### config.mk
export PLATFORM = asap7
export DESIGN_NAME = sum_threshold_node
export DESIGN_NICKNAME = d
export VERILOG_FILES = /design/src/rtl/noc_pkg.sv /design/src/rtl/st_membrane_mem.sv /design/src/rtl/sum_threshold_node.sv
export SDC_FILE = /design/constraint.sdc
export NUM_CORES = 1
export LEC_CHECK = 0
export ABC_AREA = 1
export BUFFER_PORTS_ARGS = -buffer_cell BUFx4_ASAP7_75t_R
export CORE_MARGIN = 0.75
export CORE_UTILIZATION = 60
export CORNER = BC
export CTS_CLUSTER_SIZE = 28
export DETAILED_ROUTE_END_ITERATION = 7
export MAX_ROUTING_LAYER = M5
export PLACE_DENSITY_LB_ADDON = 0.12
export SLEW_MARGIN = 30
export SYNTH_ARGS = -nofsm -noshare
export SYNTH_HDL_FRONTEND = slang
export SYNTH_SLANG_ARGS = --single-unit
### constraint.sdc
# times in ps, capacitances in fF
create_clock -name clk -period 390 [get_ports clk]
set_input_delay 78 -clock clk [delete_from_list [all_inputs] [get_ports clk]]
set_output_delay 78 -clock clk [all_outputs]
set_load 2 [all_outputs]
### src/rtl/noc_pkg.sv
// Shared NoC packet layout, type codes and the
// sum/threshold node state encoding.
package noc_pkg;

  localparam int SRC_HI  = 34;
  localparam int SRC_LO  = 31;
  localparam int DST_HI  = 30;
  localparam int DST_LO  = 27;
  localparam int TYPE_HI = 26;
  localparam int TYPE_LO = 24;
  localparam int TS_HI   = 23;
  localparam int TS_LO   = 16;
  localparam int ROW_HI  = 15;
  localparam int ROW_LO  = 8;
  localparam int PSUM_HI = 7;
  localparam int PSUM_LO = 0;

  localparam logic [2:0] TYPE_FILTER = 3'b000;
  localparam logic [2:0] TYPE_IFMAP  = 3'b001;
  localparam logic [2:0] TYPE_PSUM   = 3'b010;
  localparam logic [2:0] TYPE_SPIKE  = 3'b011;

  typedef enum logic [1:0] {
    ST_ACC,
    ST_FIRE,
    ST_SEND
  } st_state_e;

endpackage

### src/rtl/st_membrane_mem.sv
// Per-row membrane potential store: one write
// port, combinational read.
module st_membrane_mem #(
  parameter int DEPTH = 3,
  parameter int ACC_W = 12,
  parameter int AW    = 2
) (
  input  logic             clk,
  input  logic             we_i,
  input  logic [AW-1:0]    waddr_i,
  input  logic [ACC_W-1:0] wdata_i,
  input  logic [AW-1:0]    raddr_i,
  output logic [ACC_W-1:0] rdata_o
);

  logic [ACC_W-1:0] mem_q [DEPTH];

  always_ff @(posedge clk) begin
    if (we_i) mem_q[waddr_i] <= wdata_i;
  end

  assign rdata_o = mem_q[raddr_i];

endmodule

### src/rtl/sum_threshold_node.sv
// Accumulates NUM_PE psums per output row, adds the
// residual potential and emits one spike packet.
module sum_threshold_node
  import noc_pkg::*;
#(
  parameter int           WIDTH    = 35,
  parameter logic [3:0]   ST_ADDR  = 4'b0011,
  parameter logic [3:0]   OUT_ADDR = 4'b1111,
  parameter int           NUM_PE   = 3,
  parameter int           DEPTH    = 3,
  parameter int           NUM_TS   = 10,
  parameter int           ACC_W    = 12,
  parameter int           THRESH   = 64
) (
  input  logic             clk,
  input  logic             rst_n,
  input  logic             in_valid,
  output logic             in_ready,
  input  logic [WIDTH-1:0] in_data,
  output logic             out_valid,
  input  logic             out_ready,
  output logic [WIDTH-1:0] out_data,
  output logic             done,
  output logic             err
);

  localparam int PC_W  = $clog2(NUM_PE + 1);
  localparam int ROW_W = (DEPTH > 1) ? $clog2(DEPTH) : 1;

  st_state_e        state_q, state_d;
  logic [ACC_W-1:0] acc_q, acc_d;
  logic [PC_W-1:0]  pcnt_q, pcnt_d;
  logic [7:0]       row_q, row_d;
  logic [7:0]       ts_q, ts_d;
  logic [WIDTH-1:0] out_q, out_d;
  logic             done_q, done_d;
  logic             err_q, err_d;

  logic             accept, pkt_ok, take;
  logic             last_psum, out_hs;
  logic             last_row, last_ts;
  logic [ACC_W-1:0] psum_ext, mem_rd;
  logic [ACC_W-1:0] res, pot, mem_wd;
  logic             spike, mem_we;
  logic             unused_bits;

  function automatic logic [ACC_W-1:0] sat_add(
    input logic [ACC_W-1:0] a,
    input logic [ACC_W-1:0] b
  );
    logic [ACC_W:0] s;
    s = {1'b0, a} + {1'b0, b};
    return s[ACC_W] ? '1 : s[ACC_W-1:0];
  endfunction

  assign unused_bits = ^{in_data[SRC_HI:SRC_LO],
                         in_data[TS_HI:ROW_LO]};

  assign pkt_ok = (in_data[DST_HI:DST_LO] == ST_ADDR)
               && (in_data[TYPE_HI:TYPE_LO] == TYPE_PSUM);
  assign accept    = in_valid && in_ready;
  assign take      = accept && pkt_ok;
  assign last_psum = take
                  && (pcnt_q == PC_W'(NUM_PE - 1));
  assign out_hs    = out_valid && out_ready;
  assign last_row  = (row_q == 8'(DEPTH - 1));
  assign last_ts   = (ts_q == 8'(NUM_TS - 1));
  assign psum_ext  = ACC_W'(in_data[PSUM_HI:PSUM_LO]);

  // ts==0 masks stale residuals from the previous run
  assign res    = (ts_q == 8'd0) ? '0 : mem_rd;
  assign pot    = sat_add(acc_q, res);
  assign spike  = (pot >= ACC_W'(THRESH));
  assign mem_wd = spike ? pot - ACC_W'(THRESH) : pot;
  assign mem_we = (state_q == ST_FIRE);

  st_membrane_mem #(
    .DEPTH (DEPTH),
    .ACC_W (ACC_W),
    .AW    (ROW_W)
  ) u_mem (
    .clk     (clk),
    .we_i    (mem_we),
    .waddr_i (row_q[ROW_W-1:0]),
    .wdata_i (mem_wd),
    .raddr_i (row_q[ROW_W-1:0]),
    .rdata_o (mem_rd)
  );

  always_ff @(posedge clk or negedge rst_n) begin
    if (!rst_n) state_q <= ST_ACC;
    else        state_q <= state_d;
  end

  always_comb begin
    state_d = state_q;
    unique case (state_q)
      ST_ACC:  if (last_psum) state_d = ST_FIRE;
      ST_FIRE: state_d = ST_SEND;
      ST_SEND: if (out_hs) state_d = ST_ACC;
      default: state_d = ST_ACC;
    endcase
  end

  always_comb begin
    in_ready  = (state_q == ST_ACC);
    out_valid = (state_q == ST_SEND);
  end

  always_comb begin
    acc_d  = acc_q;
    pcnt_d = pcnt_q;
    row_d  = row_q;
    ts_d   = ts_q;
    out_d  = out_q;
    done_d = 1'b0;
    err_d  = err_q;
    if (accept && !pkt_ok) err_d = 1'b1;
    if (take) begin
      acc_d  = sat_add(acc_q, psum_ext);
      pcnt_d = pcnt_q + 1'b1;
    end
    if (state_q == ST_FIRE) begin
      out_d  = {ST_ADDR, OUT_ADDR, TYPE_SPIKE,
                ts_q, row_q, 7'd0, spike};
      acc_d  = '0;
      pcnt_d = '0;
    end
    if (out_hs) begin
      if (last_row) begin
        row_d = 8'd0;
        if (last_ts) begin
          ts_d   = 8'd0;
          done_d = 1'b1;
        end else begin
          ts_d = ts_q + 8'd1;
        end
      end else begin
        row_d = row_q + 8'd1;
      end
    end
  end

  always_ff @(posedge clk or negedge rst_n) begin
    if (!rst_n) begin
      acc_q  <= '0;
      pcnt_q <= '0;
      row_q  <= '0;
      ts_q   <= '0;
      out_q  <= '0;
      done_q <= 1'b0;
      err_q  <= 1'b0;
    end else begin
      acc_q  <= acc_d;
      pcnt_q <= pcnt_d;
      row_q  <= row_d;
      ts_q   <= ts_d;
      out_q  <= out_d;
      done_q <= done_d;
      err_q  <= err_d;
    end
  end

  assign out_data = out_q;
  assign done     = done_q;
  assign err      = err_q;

endmodule
### asap7_excerpts/config.mk
# From asap7/config.mk (excerpt)
# The design's config.mk overrides what is set with ?=.
export DONT_USE_CELLS          = *x1p*_ASAP7* *xp*_ASAP7*
export DONT_USE_CELLS          += SDF* ICG*
export PLACE_DENSITY ?= 0.60
export MIN_ROUTING_LAYER       ?= M2
export MIN_CLK_ROUTING_LAYER   ?= M4
export MAX_ROUTING_LAYER       ?= M7
### asap7_excerpts/tech.lef
# From asap7/lef/asap7_tech_1x_201209.lef (excerpt)
LAYER M1
  TYPE ROUTING ;
  DIRECTION VERTICAL ;
  PITCH 0.036 ;
  WIDTH 0.018 ;
END M1
LAYER M2
  TYPE ROUTING ;
  DIRECTION HORIZONTAL ;
  WIDTH 0.018 ;
  PITCH 0.045 0.036 ;
END M2
LAYER M3
  TYPE ROUTING ;
  DIRECTION VERTICAL ;
  PITCH 0.036 ;
  WIDTH 0.018 ;
END M3
LAYER M4
  TYPE ROUTING ;
  DIRECTION HORIZONTAL ;
  PITCH 0.048 ;
  WIDTH 0.024 ;
END M4
LAYER M5
  TYPE ROUTING ;
  DIRECTION VERTICAL ;
  PITCH 0.048 ;
  WIDTH 0.024 ;
END M5
LAYER M6
  TYPE ROUTING ;
  DIRECTION HORIZONTAL ;
  PITCH 0.064 ;
  WIDTH 0.032 ;
END M6
LAYER M7
  TYPE ROUTING ;
  DIRECTION VERTICAL ;
  PITCH 0.064 ;
  WIDTH 0.032 ;
  TYPE ROUTING ;
  DIRECTION VERTICAL ;
END M7
# From asap7/lef/asap7sc7p5t_28_R_1x_220121a.lef (excerpt)
SITE asap7sc7p5t
  CLASS CORE ;
  SIZE 0.054 BY 0.270 ;
END asap7sc7p5t
### asap7_excerpts/setRC.tcl
# From asap7/setRC.tcl (excerpt)
# Resistance in kohm and capacitance in fF, per um of wire. Final timing uses extracted values instead.
set_layer_rc -layer M2 -resistance 4.62311E-02 -capacitance 1.84542E-01
set_layer_rc -layer M3 -resistance 3.63251E-02 -capacitance 1.53955E-01
set_layer_rc -layer M4 -resistance 2.03083E-02 -capacitance 1.89434E-01
set_layer_rc -layer M5 -resistance 1.93005E-02 -capacitance 1.71593E-01
set_layer_rc -layer M6 -resistance 1.18619E-02 -capacitance 1.76146E-01
set_layer_rc -layer M7 -resistance 1.25311E-02 -capacitance 1.47030E-01
set_wire_rc -signal -resistance 3.23151E-02 -capacitance 1.73323E-01
set_wire_rc -clock -resistance 5.13971E-02 -capacitance 1.44549E-01
### asap7_excerpts/cells.lib
/* Excerpt of the cell library that the flow read, with its values unchanged. Cells: for some kinds
   of gate, the type with the most instances after synthesis of the first run. It also covers part
   of the worst setup path after layout of the first run. Delay tables are given for some arcs of
   that path. Of an arc's conditions, only those that set its delay on the path are kept. Units and
   nominal conditions, the same in each file, are given once. Other cells, attributes and tables are
   omitted. */
/* asap7/lib/NLDM/asap7sc7p5t_AO_RVT_FF_nldm_211120.lib.gz */
library (asap7sc7p5t_AO_RVT_FF_nldm_211120) {
  delay_model : table_lookup;
  capacitive_load_unit (1,ff);
  leakage_power_unit : "1pW";
  time_unit : "1ps";
  voltage_unit : "1V";
  nom_temperature : 0;
  nom_voltage : 0.77;
  operating_conditions (PVT_0P77V_0C) {
    process : 1;
    temperature : 0;
    voltage : 0.77;
  }
  cell (AOI21x1_ASAP7_75t_R) {
    area : 0.11664;
    leakage_power () {
      value : 80.7926;
    }
    pin (Y) {
      direction : output;
      function : "(!A1 * !B) + (!A2 * !B)";
      max_capacitance : 23.04;
    }
    pin (A1) {
      direction : input;
      capacitance : 1.23979;
      rise_capacitance : 1.22328;
      fall_capacitance : 1.23979;
    }
    pin (A2) {
      direction : input;
      capacitance : 1.08977;
      rise_capacitance : 1.08884;
      fall_capacitance : 1.08977;
    }
    pin (B) {
      direction : input;
      capacitance : 1.24162;
      rise_capacitance : 1.24162;
      fall_capacitance : 1.23913;
    }
  }
}
/* asap7/lib/NLDM/asap7sc7p5t_INVBUF_RVT_FF_nldm_220122.lib.gz */
library (asap7sc7p5t_INVBUF_RVT_FF_nldm_211120) {
  cell (INVx1_ASAP7_75t_R) {
    area : 0.04374;
    leakage_power () {
      value : 32.6162;
    }
    pin (Y) {
      direction : output;
      function : "!A";
      max_capacitance : 46.08;
    }
    pin (A) {
      direction : input;
      capacitance : 0.683716;
      rise_capacitance : 0.683678;
      fall_capacitance : 0.683716;
    }
  }
}
/* asap7/lib/NLDM/asap7sc7p5t_OA_RVT_FF_nldm_211120.lib.gz */
library (asap7sc7p5t_OA_RVT_FF_nldm_211120) {
  lu_table_template (delay_template_7x7_x1) {
    variable_1 : input_net_transition;
    variable_2 : total_output_net_capacitance;
  }
  cell (OAI21x1_ASAP7_75t_R) {
    area : 0.11664;
    pin (Y) {
      direction : output;
      function : "(!A1 * !A2) + (!B)";
      max_capacitance : 46.08;
      timing () {
        related_pin : "B";
        timing_sense : negative_unate;
        timing_type : combinational;
        when : "(!A1 * A2)";
        cell_fall (delay_template_7x7_x1) {
          index_1 ("5, 10, 20, 40, 80, 160, 320");
          index_2 ("0.72, 1.44, 2.88, 5.76, 11.52, 23.04, 46.08");
          values ( \
            "6.41503, 7.94793, 10.8912, 16.7177, 28.2227, 51.147, 97.0031", \
            "7.78411, 9.36725, 12.2977, 18.1639, 29.6751, 52.5956, 98.4508", \
            "9.66994, 11.7389, 15.2334, 21.1872, 32.652, 55.5896, 101.466", \
            "12.1052, 14.8063, 19.3571, 26.8192, 38.8282, 61.7045, 107.501", \
            "15.1958, 18.5703, 24.6103, 34.2527, 49.8587, 74.4561, 119.809", \
            "19.0765, 23.6156, 31.3625, 44.044, 64.2325, 95.8091, 145.462", \
            "23.9002, 29.6323, 39.6863, 56.1053, 82.5741, 124.173, 187.561" \
          );
        }
      }
    }
    pin (A1) {
      direction : input;
      capacitance : 1.23921;
      rise_capacitance : 1.23921;
      fall_capacitance : 1.22492;
    }
    pin (A2) {
      direction : input;
      capacitance : 1.07892;
      rise_capacitance : 1.07761;
      fall_capacitance : 1.07892;
    }
    pin (B) {
      direction : input;
      capacitance : 1.37889;
      rise_capacitance : 1.37827;
      fall_capacitance : 1.37889;
    }
  }
}
/* asap7/lib/NLDM/asap7sc7p5t_SIMPLE_RVT_FF_nldm_211120.lib.gz */
library (asap7sc7p5t_SIMPLE_RVT_FF_nldm_250407) {
  lu_table_template (delay_template_7x7) {
    variable_1 : input_net_transition;
    variable_2 : total_output_net_capacitance;
  }
  cell (NAND2x1_ASAP7_75t_R) {
    area : 0.08748;
    cell_leakage_power : 73.0228;
    leakage_power () {
      value : 73.0228;
    }
    pin (Y) {
      direction : output;
      function : "(!A) + (!B)";
      max_capacitance : 46.08;
    }
    pin (A) {
      direction : input;
      capacitance : 1.07898;
      rise_capacitance : 1.07898;
      fall_capacitance : 1.04531;
    }
    pin (B) {
      direction : input;
      capacitance : 1.08055;
      rise_capacitance : 1.07894;
      fall_capacitance : 1.08055;
    }
  }
  cell (NAND2x2_ASAP7_75t_R) {
    area : 0.1458;
    pin (Y) {
      direction : output;
      function : "(!A) + (!B)";
      max_capacitance : 92.16;
      timing () {
        related_pin : "B";
        timing_sense : negative_unate;
        timing_type : combinational;
        cell_fall (delay_template_7x7) {
          index_1 ("5, 10, 20, 40, 80, 160, 320");
          index_2 ("1.44, 2.88, 5.76, 11.52, 23.04, 46.08, 92.16");
          values ( \
            "5.19586, 6.74077, 9.7204, 15.5943, 27.2733, 50.5912, 97.2108", \
            "6.33679, 8.18775, 11.2237, 17.1119, 28.8092, 52.1383, 98.758", \
            "7.66387, 10.1078, 13.9841, 20.1783, 31.9038, 55.2383, 101.869", \
            "9.16517, 12.4305, 17.5801, 25.558, 38.0818, 61.4642, 108.167", \
            "10.6479, 14.888, 21.7986, 32.4248, 48.6971, 73.8867, 120.57", \
            "11.4928, 17.1735, 26.2761, 40.5253, 62.1803, 94.8745, 145.462", \
            "10.3385, 17.9382, 30.049, 48.7805, 77.8976, 121.511, 187.362" \
          );
        }
      }
    }
    pin (A) {
      direction : input;
      capacitance : 2.09909;
      rise_capacitance : 2.09909;
      fall_capacitance : 2.03619;
    }
    pin (B) {
      direction : input;
      capacitance : 2.22176;
      rise_capacitance : 2.21795;
      fall_capacitance : 2.22176;
    }
  }
  cell (NOR2x1_ASAP7_75t_R) {
    area : 0.08748;
    cell_leakage_power : 45.8729;
    leakage_power () {
      value : 45.8729;
    }
    pin (Y) {
      direction : output;
      function : "(!A * !B)";
      max_capacitance : 46.08;
    }
    pin (A) {
      direction : input;
      capacitance : 1.08944;
      rise_capacitance : 1.05275;
      fall_capacitance : 1.08944;
    }
    pin (B) {
      direction : input;
      capacitance : 1.10419;
      rise_capacitance : 1.10419;
      fall_capacitance : 1.10223;
    }
  }
  cell (NOR2x2_ASAP7_75t_R) {
    area : 0.1458;
    pin (Y) {
      direction : output;
      function : "(!A * !B)";
      max_capacitance : 92.16;
      timing () {
        related_pin : "A";
        timing_sense : negative_unate;
        timing_type : combinational;
        cell_fall (delay_template_7x7) {
          index_1 ("5, 10, 20, 40, 80, 160, 320");
          index_2 ("1.44, 2.88, 5.76, 11.52, 23.04, 46.08, 92.16");
          values ( \
            "6.93264, 8.73211, 12.1946, 18.9811, 32.4361, 59.2911, 112.931", \
            "8.44666, 10.2645, 13.7471, 20.5541, 34.041, 60.8854, 114.546", \
            "10.7156, 13.02, 16.8879, 23.7455, 37.2477, 64.1424, 117.774", \
            "13.7775, 16.8085, 21.8272, 29.9906, 43.7167, 70.5953, 124.258", \
            "17.9366, 21.8517, 28.4557, 39.1611, 55.9979, 83.5882, 137.283", \
            "23.6692, 28.6913, 37.2894, 51.4539, 73.5418, 107.884, 163.325", \
            "31.7071, 38.2692, 49.5177, 67.7089, 96.9505, 142.348, 211.687" \
          );
        }
      }
    }
    pin (A) {
      direction : input;
      capacitance : 2.10831;
      rise_capacitance : 2.03878;
      fall_capacitance : 2.10831;
    }
    pin (B) {
      direction : input;
      capacitance : 2.22658;
      rise_capacitance : 2.22658;
      fall_capacitance : 2.22236;
    }
  }
}
Cells and area after synthesis of the first run, for the excerpt's cell types
Cells by type: INVx1 (number 112, area of all instances 4.899 µm²); NOR2x1 (number 98, area of all instances 8.573 µm²); AOI21x1 (number 54, area of all instances 6.299 µm²); NAND2x1 (number 53, area of all instances 4.636 µm²); OAI21x1 (number 48, area of all instances 5.599 µm²); NAND2x2 (number 8, area of all instances 1.166 µm²); NOR2x2 (number 5, area of all instances 0.729 µm²); other types (30) (number 310, area of all instances 54.588 µm²); total (number 688, area of all instances 86.489 µm²).

Slew, load and delay along the final worst setup path of the first run
Loads are pin plus wire capacitance. Wire resistance can move a delay away from a plain table lookup.

Path kind: register to register. Clock arrival at the launching flip-flop: 48.7 ps.

Arcs: DFFASRHQNx1 (timing arc CLK -> QN, edges rise -> fall, wire delay to the input 0.0 ps, slew at the input 20.6 ps, load 3.16 fF, cell delay 52.0 ps); NAND2x1 (timing arc A -> Y, edges fall -> rise, wire delay to the input 0.3 ps, slew at the input 28.8 ps, load 1.15 fF, cell delay 15.7 ps); NOR2x1 (timing arc A -> Y, edges rise -> fall, wire delay to the input 0.1 ps, slew at the input 16.7 ps, load 2.35 fF, cell delay 14.3 ps); NAND2x1 (timing arc A -> Y, edges fall -> rise, wire delay to the input 0.4 ps, slew at the input 17.7 ps, load 4.46 fF, cell delay 22.1 ps); BUFx10 (timing arc A -> Y, edges rise -> rise, wire delay to the input 0.2 ps, slew at the input 33.1 ps, load 29.10 fF, cell delay 27.9 ps); OAI21x1 (timing arc B -> Y, edges rise -> fall, wire delay to the input 7.1 ps, slew at the input 33.8 ps, load 5.12 fF, cell delay 22.7 ps); XOR2x2 (timing arc A -> Y, edges fall -> fall, wire delay to the input 1.9 ps, slew at the input 33.9 ps, load 4.22 fF, cell delay 31.5 ps); NAND2x1 (timing arc B -> Y, edges fall -> rise, wire delay to the input 0.7 ps, slew at the input 16.9 ps, load 3.52 fF, cell delay 17.9 ps); NOR2x1 (timing arc B -> Y, edges rise -> fall, wire delay to the input 0.2 ps, slew at the input 26.7 ps, load 2.14 fF, cell delay 14.7 ps); INVx1 (timing arc A -> Y, edges fall -> rise, wire delay to the input 0.1 ps, slew at the input 17.4 ps, load 2.45 fF, cell delay 13.8 ps); NOR2x1 (timing arc A -> Y, edges rise -> fall, wire delay to the input 0.3 ps, slew at the input 18.9 ps, load 2.33 fF, cell delay 15.0 ps); INVx1 (timing arc A -> Y, edges fall -> rise, wire delay to the input 0.2 ps, slew at the input 18.0 ps, load 1.27 fF, cell delay 10.3 ps); AOI21x1 (timing arc A1 -> Y, edges rise -> fall, wire delay to the input 0.1 ps, slew at the input 12.5 ps, load 1.21 fF, cell delay 9.3 ps); OAI21x1 (timing arc A2 -> Y, edges fall -> rise, wire delay to the input 0.1 ps, slew at the input 11.3 ps, load 5.88 fF, cell delay 22.0 ps); NOR2x2 (timing arc A -> Y, edges rise -> fall, wire delay to the input 0.9 ps, slew at the input 40.8 ps, load 2.98 fF, cell delay 17.0 ps); NAND2x2 (timing arc B -> Y, edges fall -> rise, wire delay to the input 0.2 ps, slew at the input 18.8 ps, load 8.67 fF, cell delay 20.7 ps); NAND2x2 (timing arc B -> Y, edges rise -> fall, wire delay to the input 0.4 ps, slew at the input 33.8 ps, load 3.93 fF, cell delay 13.1 ps); AOI21x1 (timing arc A2 -> Y, edges fall -> rise, wire delay to the input 0.8 ps, slew at the input 18.6 ps, load 0.68 fF, cell delay 10.2 ps).

Arrival: 412.8 ps. Required time: 426.2 ps. Slack: 13.4 ps.

==> results.json, run 1 <==
{
  "r2r_cells": 17,
  "ctsHtreeMaxLevel": 3,
  "yosysTopAreaCellShare_pct": 22.8,
  "vdd_drop_max_mv": 2.77,
  "final_area_um2": 97.4,
  "placed_area_um2": 94.6,
  "final_common_cell": "INVx1",
  "die_x_um": 13.5,
  "vias": 5701,
  "drive_above_1_share_pct": 22.2,
  "synthArstFlopShare_pct": 59.1,
  "hold_violations": 0,
  "comb_power_share_pct": 25.6,
  "synth_cell_types": 37,
  "period_share_pct": 96.6,
  "num_io_pins": 78,
  "cts_sinks": 88,
  "crit_arrival_ps": 413,
  "syn_inst": 688,
  "synth_area_um2": 86.5,
  "clk_path_buf_depth": 2,
  "coreArea_um2": 142,
  "postRouteAntennaNets": 0,
  "worstPathRequired_ps": 426,
  "wire_per_inst_um": 1.72,
  "cts_hold_buf": 0,
  "grt_max_degree": 53,
  "path_class": "flop to flop",
  "switching_power_uw": 239,
  "seq_area_frac_synth_pct": 34.9,
  "dieArea_um2": 182,
  "pre_cts_ws_ps": 3.64,
  "fmax_mhz": 2660,
  "synth_ff_type": "DFFASRHQNx1",
  "whs_path_depth": 1,
  "fp.dieH_um": 13.5,
  "setup_violations": 0,
  "drtIter0Drc": 43,
  "mostFrequentLayoutCells": "INVx1, NOR2x1, BUFx4, AO21x1, AOI21x1",
  "drv_cap": 0,
  "cts_inserted_buffers": 9,
  "gp_congestion": 0.640,
  "drc": 0,
  "critPathCaptureType": "flop",
  "diodes": 0,
  "p_seq_share_pct": 38.9,
  "gr-total-overflow": 0,
  "powerDensity_nw_per_um2": 7140,
  "swShare_pct": 34.4,
  "port_buffers": 47,
  "area_growth_syn_to_layout_pct": 12.6,
  "syn_avg_cell_area_um2": 0.126,
  "clk_latency_ps": 50,
  "start_util_pct": 60.7,
  "maxSlewHeadroom_pct": 64.6,
  "slew_viol_final": 0,
  "worst-path-max-fanout": 18,
  "fin_ws_ps": 13.4,
  "dp_hpwl_mm": 1.22,
  "status": "completed",
  "clock_skew_ps": 4.09,
  "ys_ff_latch": 88,
  "track_usage_pct": 14.2,
  "grt_pass1_vias": 5582,
  "p_clk_share_pct": 35.5,
  "synth_area_leaders": "DFFASRHQNx1, DFFHQNx1, NOR2x1",
  "cts_tree": "built",
  "min_period_ps": 377,
  "vias_per_cell": 6.48,
  "cp-start-kind": "flop",
  "final_util_pct": 68.4,
  "yosys.area.top_type": "DFFASRHQNx1",
  "dr.pass1.iters": 4,
  "clkTransAtPathRegs_ps": 21,
  "hold_slack_ps": 37.7,
  "cts_root_buf": "BUFx4",
  "min_path_type": "flop to flop",
  "yosys_warnings": 1,
  "wirelength_mm": 1.51,
  "nNetsFinal": 831,
  "worstMarginPinSlew_ps": 113,
  "grt_first_pass_wirelength_mm": 2.53,
  "p_leak_uw": 0.0601,
  "rows": 44,
  "intPower_uw": 456
}
==> worst paths after layout <==
check	to	start	slack [ps]
worst max-delay path	u_mem.mem_q[2][8]	ts_q[7]	13
worst min-delay path	err	err	38
worst max register to register	u_mem.mem_q[2][8]	ts_q[7]	13
worst min register to register	err	err	38
max in group asynchronous	out_data[0]	rst_n	319
min in group asynchronous	out_data[21]	rst_n	40
==> cells in the mapped netlist, types with 15 or more instances <==
library cell,n
DFFASRHQNx1,52
AND2x2,32
INVx1,112
OAI21x1,48
AOI21x1,54
XOR2x2,33
BUFx2,29
AND3x1,15
DFFHQNx1,36
NAND2x1,53
NOR2x1,98
AO21x1,54
==> stage by stage <==
stage	cells	setup TNS [ps]	total power, µW
2_1_floorplan	748	0	435
3_3_place_gp	859	0	454
3_5_place_dp	859	0	456
4_1_cts	875	0	696
5_1_grt	880	-0.666	716
6_report	880	0	695
==> logic make-up after synthesis <==
group / Yosys count / synth area share (%)
flops: 88 / 34.9
xor+xnor: 34 / 6.30
simple gates: 228 / 25.4
compound gates: 183 / 23.0
buf+inv: 148 / 9.10
fa+ha+maj: 5 / 1.18
other cells: 2 / 0.101
==> layer usage <==
layer	GRT usage, %	wire length [µm]	vias up
M3	23.8	810	266
M1	-	-	2278
M5	3.23	43	0
M2	23.6	561	3108
M4	1.95	98	49
M6	-	0	0
M7	-	0	-
==> power groups by stage <==
stage | sequential (µW) | combinational [µW] | clock [µW]
after floorplan | 278 | 157 | 0
after global placement | 280 | 174 | 0
after detailed placement | 280 | 176 | 0
after CTS | 270 | 176 | 249
after global routing | 271 | 187 | 258
final | 270 | 178 | 247
==> repair_timing <==
| item | 4_1_cts | 5_1_grt |
|---|---|---|
| resized for setup | 0 | 1 |
| setup buffers | 0 | 5 |
| setup endpoints to repair | 0 | 14 |
==> registers in the layout (all words and copies together), names as in the netlist <==
name	count
state_q	2
row_q	8
done	1
err	1
out_data	18
acc_q	12
ts_q	8
u_mem.mem_q	36
pcnt_q	2
==> area by class of cell <==
cell class	count	area [µm²]
Multi-Input combinational cell	450	48.3
Tie cell	62	2.71
Clock inverter	3	0.539
Clock buffer	13	1.74
Sequential cell	88	30.2
Timing Repair Buffer	62	6.28
Inverter	114	5.03
Fill cell	754	45.0
Tap cell	88	2.57
==> worst max-delay path, cell delays in order (launching register included) <==
cell	delay, ps
DFFASRHQNx1	52
NAND2x1	16
NOR2x1	14
NAND2x1	22
BUFx10	28
OAI21x1	23
XOR2x2	32
NAND2x1	18
NOR2x1	15
INVx1	14
NOR2x1	15
INVx1	10
AOI21x1	9
OAI21x1	22
NOR2x2	17
NAND2x2	21
NAND2x2	13
AOI21x1	10
Power figures use the tool's default switching activity.
==> run 2: changes to the inputs <==
SYNTH_HIERARCHICAL = 1   (was not set)
SYNTH_MINIMUM_KEEP_SIZE = 0   (was not set)
==> run 2 against run 1 <==
Net effect: synthesized cell count up 4.8%; clock-buffer cell count down 4; synthesized area up 8.4%; global-route usage down 0.91 points; routed wire length up 2.1%; critical endpoint is now u_mem/mem_q[0][9]; final cell count up 5.5%; clock skew up 0.63 ps; via count up 3.5%; sequential power about the same; worst setup slack better by 3.1 ps; design area up 7.4%; largest cell class unchanged; register-to-register slack better by 3 ps.
==> results.json, run 2 <==
{
  "powerDensity_nw_per_um2": 5510,
  "dp_hpwl_mm": 1.20,
  "maxSlewHeadroom_pct": 56.4,
  "synth_ff_type": "DFFASRHQNx1",
  "seq_area_frac_synth_pct": 32.2,
  "wire_per_inst_um": 1.66,
  "cp-start-kind": "flop",
  "rows": 46,
  "vias_per_cell": 6.36,
  "synth.most_common_cell": "INVx1",
  "yosys.area.top_type": "DFFASRHQNx1",
  "period_share_pct": 95.8,
  "grt_max_degree": 53,
  "num_io_pins": 78,
  "synth_cell_types": 37,
  "largest_reg_flops": 36,
  "gr-total-overflow": 0,
  "gp_congestion": 0.611,
  "synthArstFlopShare_pct": 59.1,
  "hold_violations": 0,
  "grt_first_pass_wirelength_mm": 2.58,
  "worstPathRequired_ps": 430,
  "cts_inserted_buffers": 9,
  "wl_m2_um": 620,
  "critPathCaptureType": "flop",
  "p_leak_uw": 0.0659,
  "clock_skew_ps": 4.72,
  "cts_root_buf": "BUFx4",
  "path_class": "flop to flop",
  "ctsHtreeMaxLevel": 3,
  "rsz0062_at_grt": "no",
  "min_period_ps": 374,
  "mostFrequentLayoutCells": "INVx1, NAND2x1, OAI21x1, BUFx4",
  "drtIter0Drc": 87,
  "cts_tree": "built",
  "postRouteAntennaNets": 0,
  "routed-wl-m4_um": 97,
  "fmax_mhz": 2680,
  "drv_cap": 0,
  "nNetsFinal": 875,
  "synth_common_cells": "INVx1, NAND2x1, OAI21x1",
  "vdd_drop_max_mv": 3.29,
  "yosysTopAreaCellShare_pct": 21.0,
  "cts_hold_buf": 0,
  "crit_arrival_ps": 414,
  "vias": 5899,
  "clk_path_buf_depth": 2,
  "worst-path-max-fanout": 27,
  "wirelength_mm": 1.55,
  "status": "completed",
  "drive_above_1_share_pct": 28.2,
  "hold_slack_ps": 30.6,
  "setup_violations": 0,
  "port_buffers": 47,
  "track_usage_pct": 13.3,
  "synth_area_leaders": "DFFASRHQNx1, DFFHQNx1, OAI21x1",
  "coreArea_um2": 155,
  "synth_area_um2": 93.8,
  "die_x_um": 14,
  "fin_setup_tns_ps": 0,
  "clkTransAtPathRegs_ps": 23,
  "dieArea_um2": 196,
  "start_util_pct": 60.5,
  "drc": 0,
  "syn_avg_cell_area_um2": 0.130,
  "min_path_type": "input pin to asynchronous set/reset pin",
  "clk_latency_ps": 51,
  "dr_wl_m3_um": 798,
  "regMostFlops": "u_mem/mem_q",
  "worstMarginPinSlew_ps": 139,
  "yosys_warnings": 33,
  "fp.dieH_um": 14,
  "diodes": 0,
  "slew_viol_final": 0,
  "cts_sinks": 88,
  "area_growth_syn_to_layout_pct": 11.5,
  "final_util_pct": 67.5,
  "dr.pass1.iters": 3,
  "ys_ff_latch": 88,
  "final_common_cell": "INVx1",
  "grt_pass1_vias": 5762,
  "syn_inst": 721
}
-- run 2: cell count changes in the layout (fill, tap and decap cells not counted), moves of 10 or more --
cell / delta
NAND2x1: +10
OA21x2: +10
NAND3x1: +33
AO21x1: -10
AOI21x1: -16
NOR2x1: -49
INVx1: +15
BUFx3: +14
NAND2x2: +32
-- run 2: report_power, final --
group          switching [µW]  internal (µW)  leakage, µW
logic                    53.4           36.5       0.0531
clock network             146           73.6      0.00137
registers                3.51            264       0.0114
total                     203            374       0.0659
-- run 2: path summary, 6_finish.rpt --
check,from,to,slack (ps),cells after the start
worst max register to register,row_q[1],u_mem/mem_q[0][9],16,18
max in group asynchronous,rst_n,acc_q[11],313,1
worst min register to register,err,err,38,1
worst max-delay path,row_q[1],u_mem/mem_q[0][9],16,18
min in group clk,err,err,38,1
worst min-delay path,rst_n,out_data[20],31,1
-- run 2: critical path, cell delays in order (launching register included) --
cell and delay [ps]:
DFFASRHQNx1 45, INVx2 16, BUFx6f 22, AND2x2 24
AOI21x1 6, INVx1 10, AOI21x1 14, FAx1 24
INVx1 11, NAND2x1 13, AOI21x1 15, AOI21x1 16
XOR2x2 33, NOR3x2 22, NAND2x2 19, NOR2x2 15
NOR2x1 20, NAND3x1 13, NAND2x2 11
-- run 2: layer usage --
metal	vias up	track usage (%)	part of all wire [%]
M1	2387	-	-
M2	3260	24.0	40
M3	218	21.1	52
M4	34	2.06	6.3
M5	0	2.43	1.9
M6	0	-	0
M7	-	-	0
-- run 2: final cells by class --
class                           count  area [µm²]
Clock buffer                        9       0.919
Tap cell                           92        2.68
Sequential cell                    88        30.2
Timing Repair inverter              1      0.0437
Fill cell                         913        50.3
Clock inverter                      7        1.20
Tie cell                           62        2.71
Inverter                          134        6.17
Timing Repair Buffer               79        7.89
Multi-Input combinational cell    456        52.8
-- run 2: cell families (layout without fill, tap and decap cells) --
family,Yosys count,after routing,synth area share [%]
other,2,62,0.0933
adders and majority gates,5,5,1.09
xor gates and xnor gates,30,30,5.13
AOI/OAI and AO/OA,171,171,19.7
buffers and inverters,175,230,11.4
DFF,88,88,32.2
and+or+nand+nor,250,250,30.3
-- run 2: metrics by stage --
stage	area (µm²)	cells	power [µW]	setup WS (ps)
floorplan	96.4	781	351	0.529
global placement	102	903	365	10.2
detailed placement	102	903	366	7.38
CTS	104	919	578	8.99
global route	105	928	593	0.382
finish	105	928	576	16.5
-- run 2: what timing repair did --
action | in CTS | in global routing
setup buffers | 0 | 8
setup endpoints to repair | 0 | 12
resized for setup | 0 | 1
==> run 3: changes to the inputs <==
clock period = 400 ps   (was 390 ps; I/O delays follow)
==> run 3 against run 2 <==
Net effect: combinational power hardly changed; non-clock buffer count decreased by 9; final cell count down 1.1%; total power fell by 2.4%; critical endpoint is now u_mem/mem_q[2][9]; highest routed layer unchanged.
==> results.json, run 3 (synthesis gave the netlist of run 2 again) <==
{
  "fin_setup_tns_ps": 0,
  "drive_above_1_share_pct": 27.6,
  "grt.m2_usage_pct": 23.9,
  "gr-total-overflow": 0,
  "dp_hpwl_mm": 1.19,
  "placed_cells": 896,
  "dr.pass1.iters": 5,
  "period_share_pct": 95.7,
  "routed-wl-m4_um": 89,
  "setup_violations": 0,
  "status": "completed",
  "clk_path_buf_depth": 2,
  "track_usage_pct": 13.3,
  "min_period_ps": 383,
  "critPathCaptureType": "flop",
  "cts_sinks": 88,
  "postRouteAntennaNets": 0,
  "drc": 0,
  "power_uw": 563,
  "drtIter0Drc": 105,
  "worstPathRequired_ps": 440,
  "slew_viol_final": 0,
  "vias_per_cell": 6.38,
  "p_leak_uw": 0.0645,
  "worst-path-max-fanout": 21,
  "vdd_drop_max_mv": 2.79,
  "hold_violations": 0,
  "fillers": 863,
  "wire_per_inst_um": 1.67,
  "cts_root_buf": "BUFx4",
  "vias": 5860,
  "grt_util_m3_pct": 21.2,
  "powerDensity_nw_per_um2": 5440,
  "start_util_pct": 60.5,
  "worstMarginPinSlew_ps": 141,
  "crit_arrival_ps": 423,
  "coreArea_um2": 155,
  "clock_skew_ps": 4.32,
  "busiest_layer": "M2",
  "rsz0062_at_grt": "no",
  "diodes": 0,
  "mostFrequentLayoutCells": "INVx1, NAND2x1, OAI21x1, BUFx4",
  "num_io_pins": 78,
  "wirelength_mm": 1.53,
  "regMostFlops": "u_mem/mem_q",
  "hold_slack_ps": 36.6,
  "largest_reg_flops": 36,
  "startpoint": "row_q[0]",
  "final_common_cell": "INVx1",
  "nNetsFinal": 865,
  "port_buffers": 47,
  "grt_max_degree": 53,
  "cts_tree": "built",
  "fmax_mhz": 2610,
  "dr_wl_m3_um": 798,
  "maxSlewHeadroom_pct": 55.9,
  "grt_pass1_vias": 5689,
  "wl_m2_um": 612,
  "ctsHtreeMaxLevel": 3,
  "clk_latency_ps": 51,
  "fin_cells": 918,
  "area_growth_syn_to_layout_pct": 10.4,
  "path_class": "flop to flop",
  "min_path_type": "input pin to asynchronous set/reset pin",
  "pre_cts_ws_ps": 8.24,
  "drv_cap": 0,
  "dieArea_um2": 196,
  "rows": 46,
  "grt_first_pass_wirelength_mm": 2.57,
  "fp.dieH_um": 14,
  "cts_inserted_buffers": 9,
  "r2r-start": "row_q[0]",
  "gp_congestion": 0.597,
  "fin_ws_ps": 17.4,
  "cp-start-kind": "flop",
  "m4_usage_pct": 1.86,
  "clkTransAtPathRegs_ps": 22,
  "die_x_um": 14
}
-- run 3: layout make-up --
cell class                      count  area [µm²]  area share, %
Clock inverter                      6       0.802          0.775
Timing Repair Buffer               70        6.98           6.75
Tie cell                           62        2.71           2.62
Sequential cell                    88        30.2           29.2
Inverter                          134        6.15           5.94
Multi-Input combinational cell    456        52.8           51.0
Clock buffer                       10        1.15           1.11
Tap cell                           92        2.68           2.59
-- run 3: path summary, 6_finish.rpt --
path / end / slack (ps) / cells past startpoint
max in group asynchronous: acc_q[7] / 325 / 1
hold reg to reg: err / 38 / 1
hold / removal: done / 37 / 1
min in group clk: err / 38 / 1
setup reg to reg: u_mem/mem_q[2][9] / 17 / 19
setup / recovery: u_mem/mem_q[2][9] / 17 / 19
-- run 3: per-layer routing --
| layer | share of wire [%] | up-vias |
|---|---|---|
| M7 | 0 | - |
| M6 | 0 | 0 |
| M5 | 2.2 | 0 |
| M4 | 5.8 | 32 |
| M3 | 52 | 221 |
| M2 | 40 | 3240 |
| M1 | - | 2367 |
-- run 3: stage by stage --
stage | instance area (µm²) | utilization, %
2_1_floorplan | 96.4 | -
3_3_place_gp | 101 | 65.2
3_5_place_dp | 101 | 65.2
4_1_cts | 103 | 66.4
5_1_grt | 104 | 66.8
6_report | 104 | 66.8
-- run 3: power by group --
part | switching [µW] | leakage (µW) | total [µW] | internal [µW]
clock | 130 | 0.00137 | 213 | 82.4
sequential | 3.45 | 0.0114 | 260 | 257
combinational | 52.6 | 0.0518 | 89.6 | 37.0
-- run 3: repair_timing --
action,4_1_cts,5_1_grt
endpoints found under the setup margin,0,12
hold buffers,0,0
setup buffers,0,6
endpoints found under the hold margin,0,0
gates resized for setup,0,1
-- run 3: critical path, stage by stage, from the launching register on --
cell and delay, ps:
DFFASRHQNx1 52, INVx2 22, BUFx6f 25, OA21x2 23
AOI21x1 10, AND2x2 20, NAND2x1 15, NAND2x1 15
NOR2x1 15, NAND2x1 9, NAND2x1 15, INVx1 10
AOI21x1 24, NOR3x2 21, BUFx3 19, AOI21x1 10
NOR2x1 11, NOR2x1 18, NAND3x1 13, NAND2x2 11
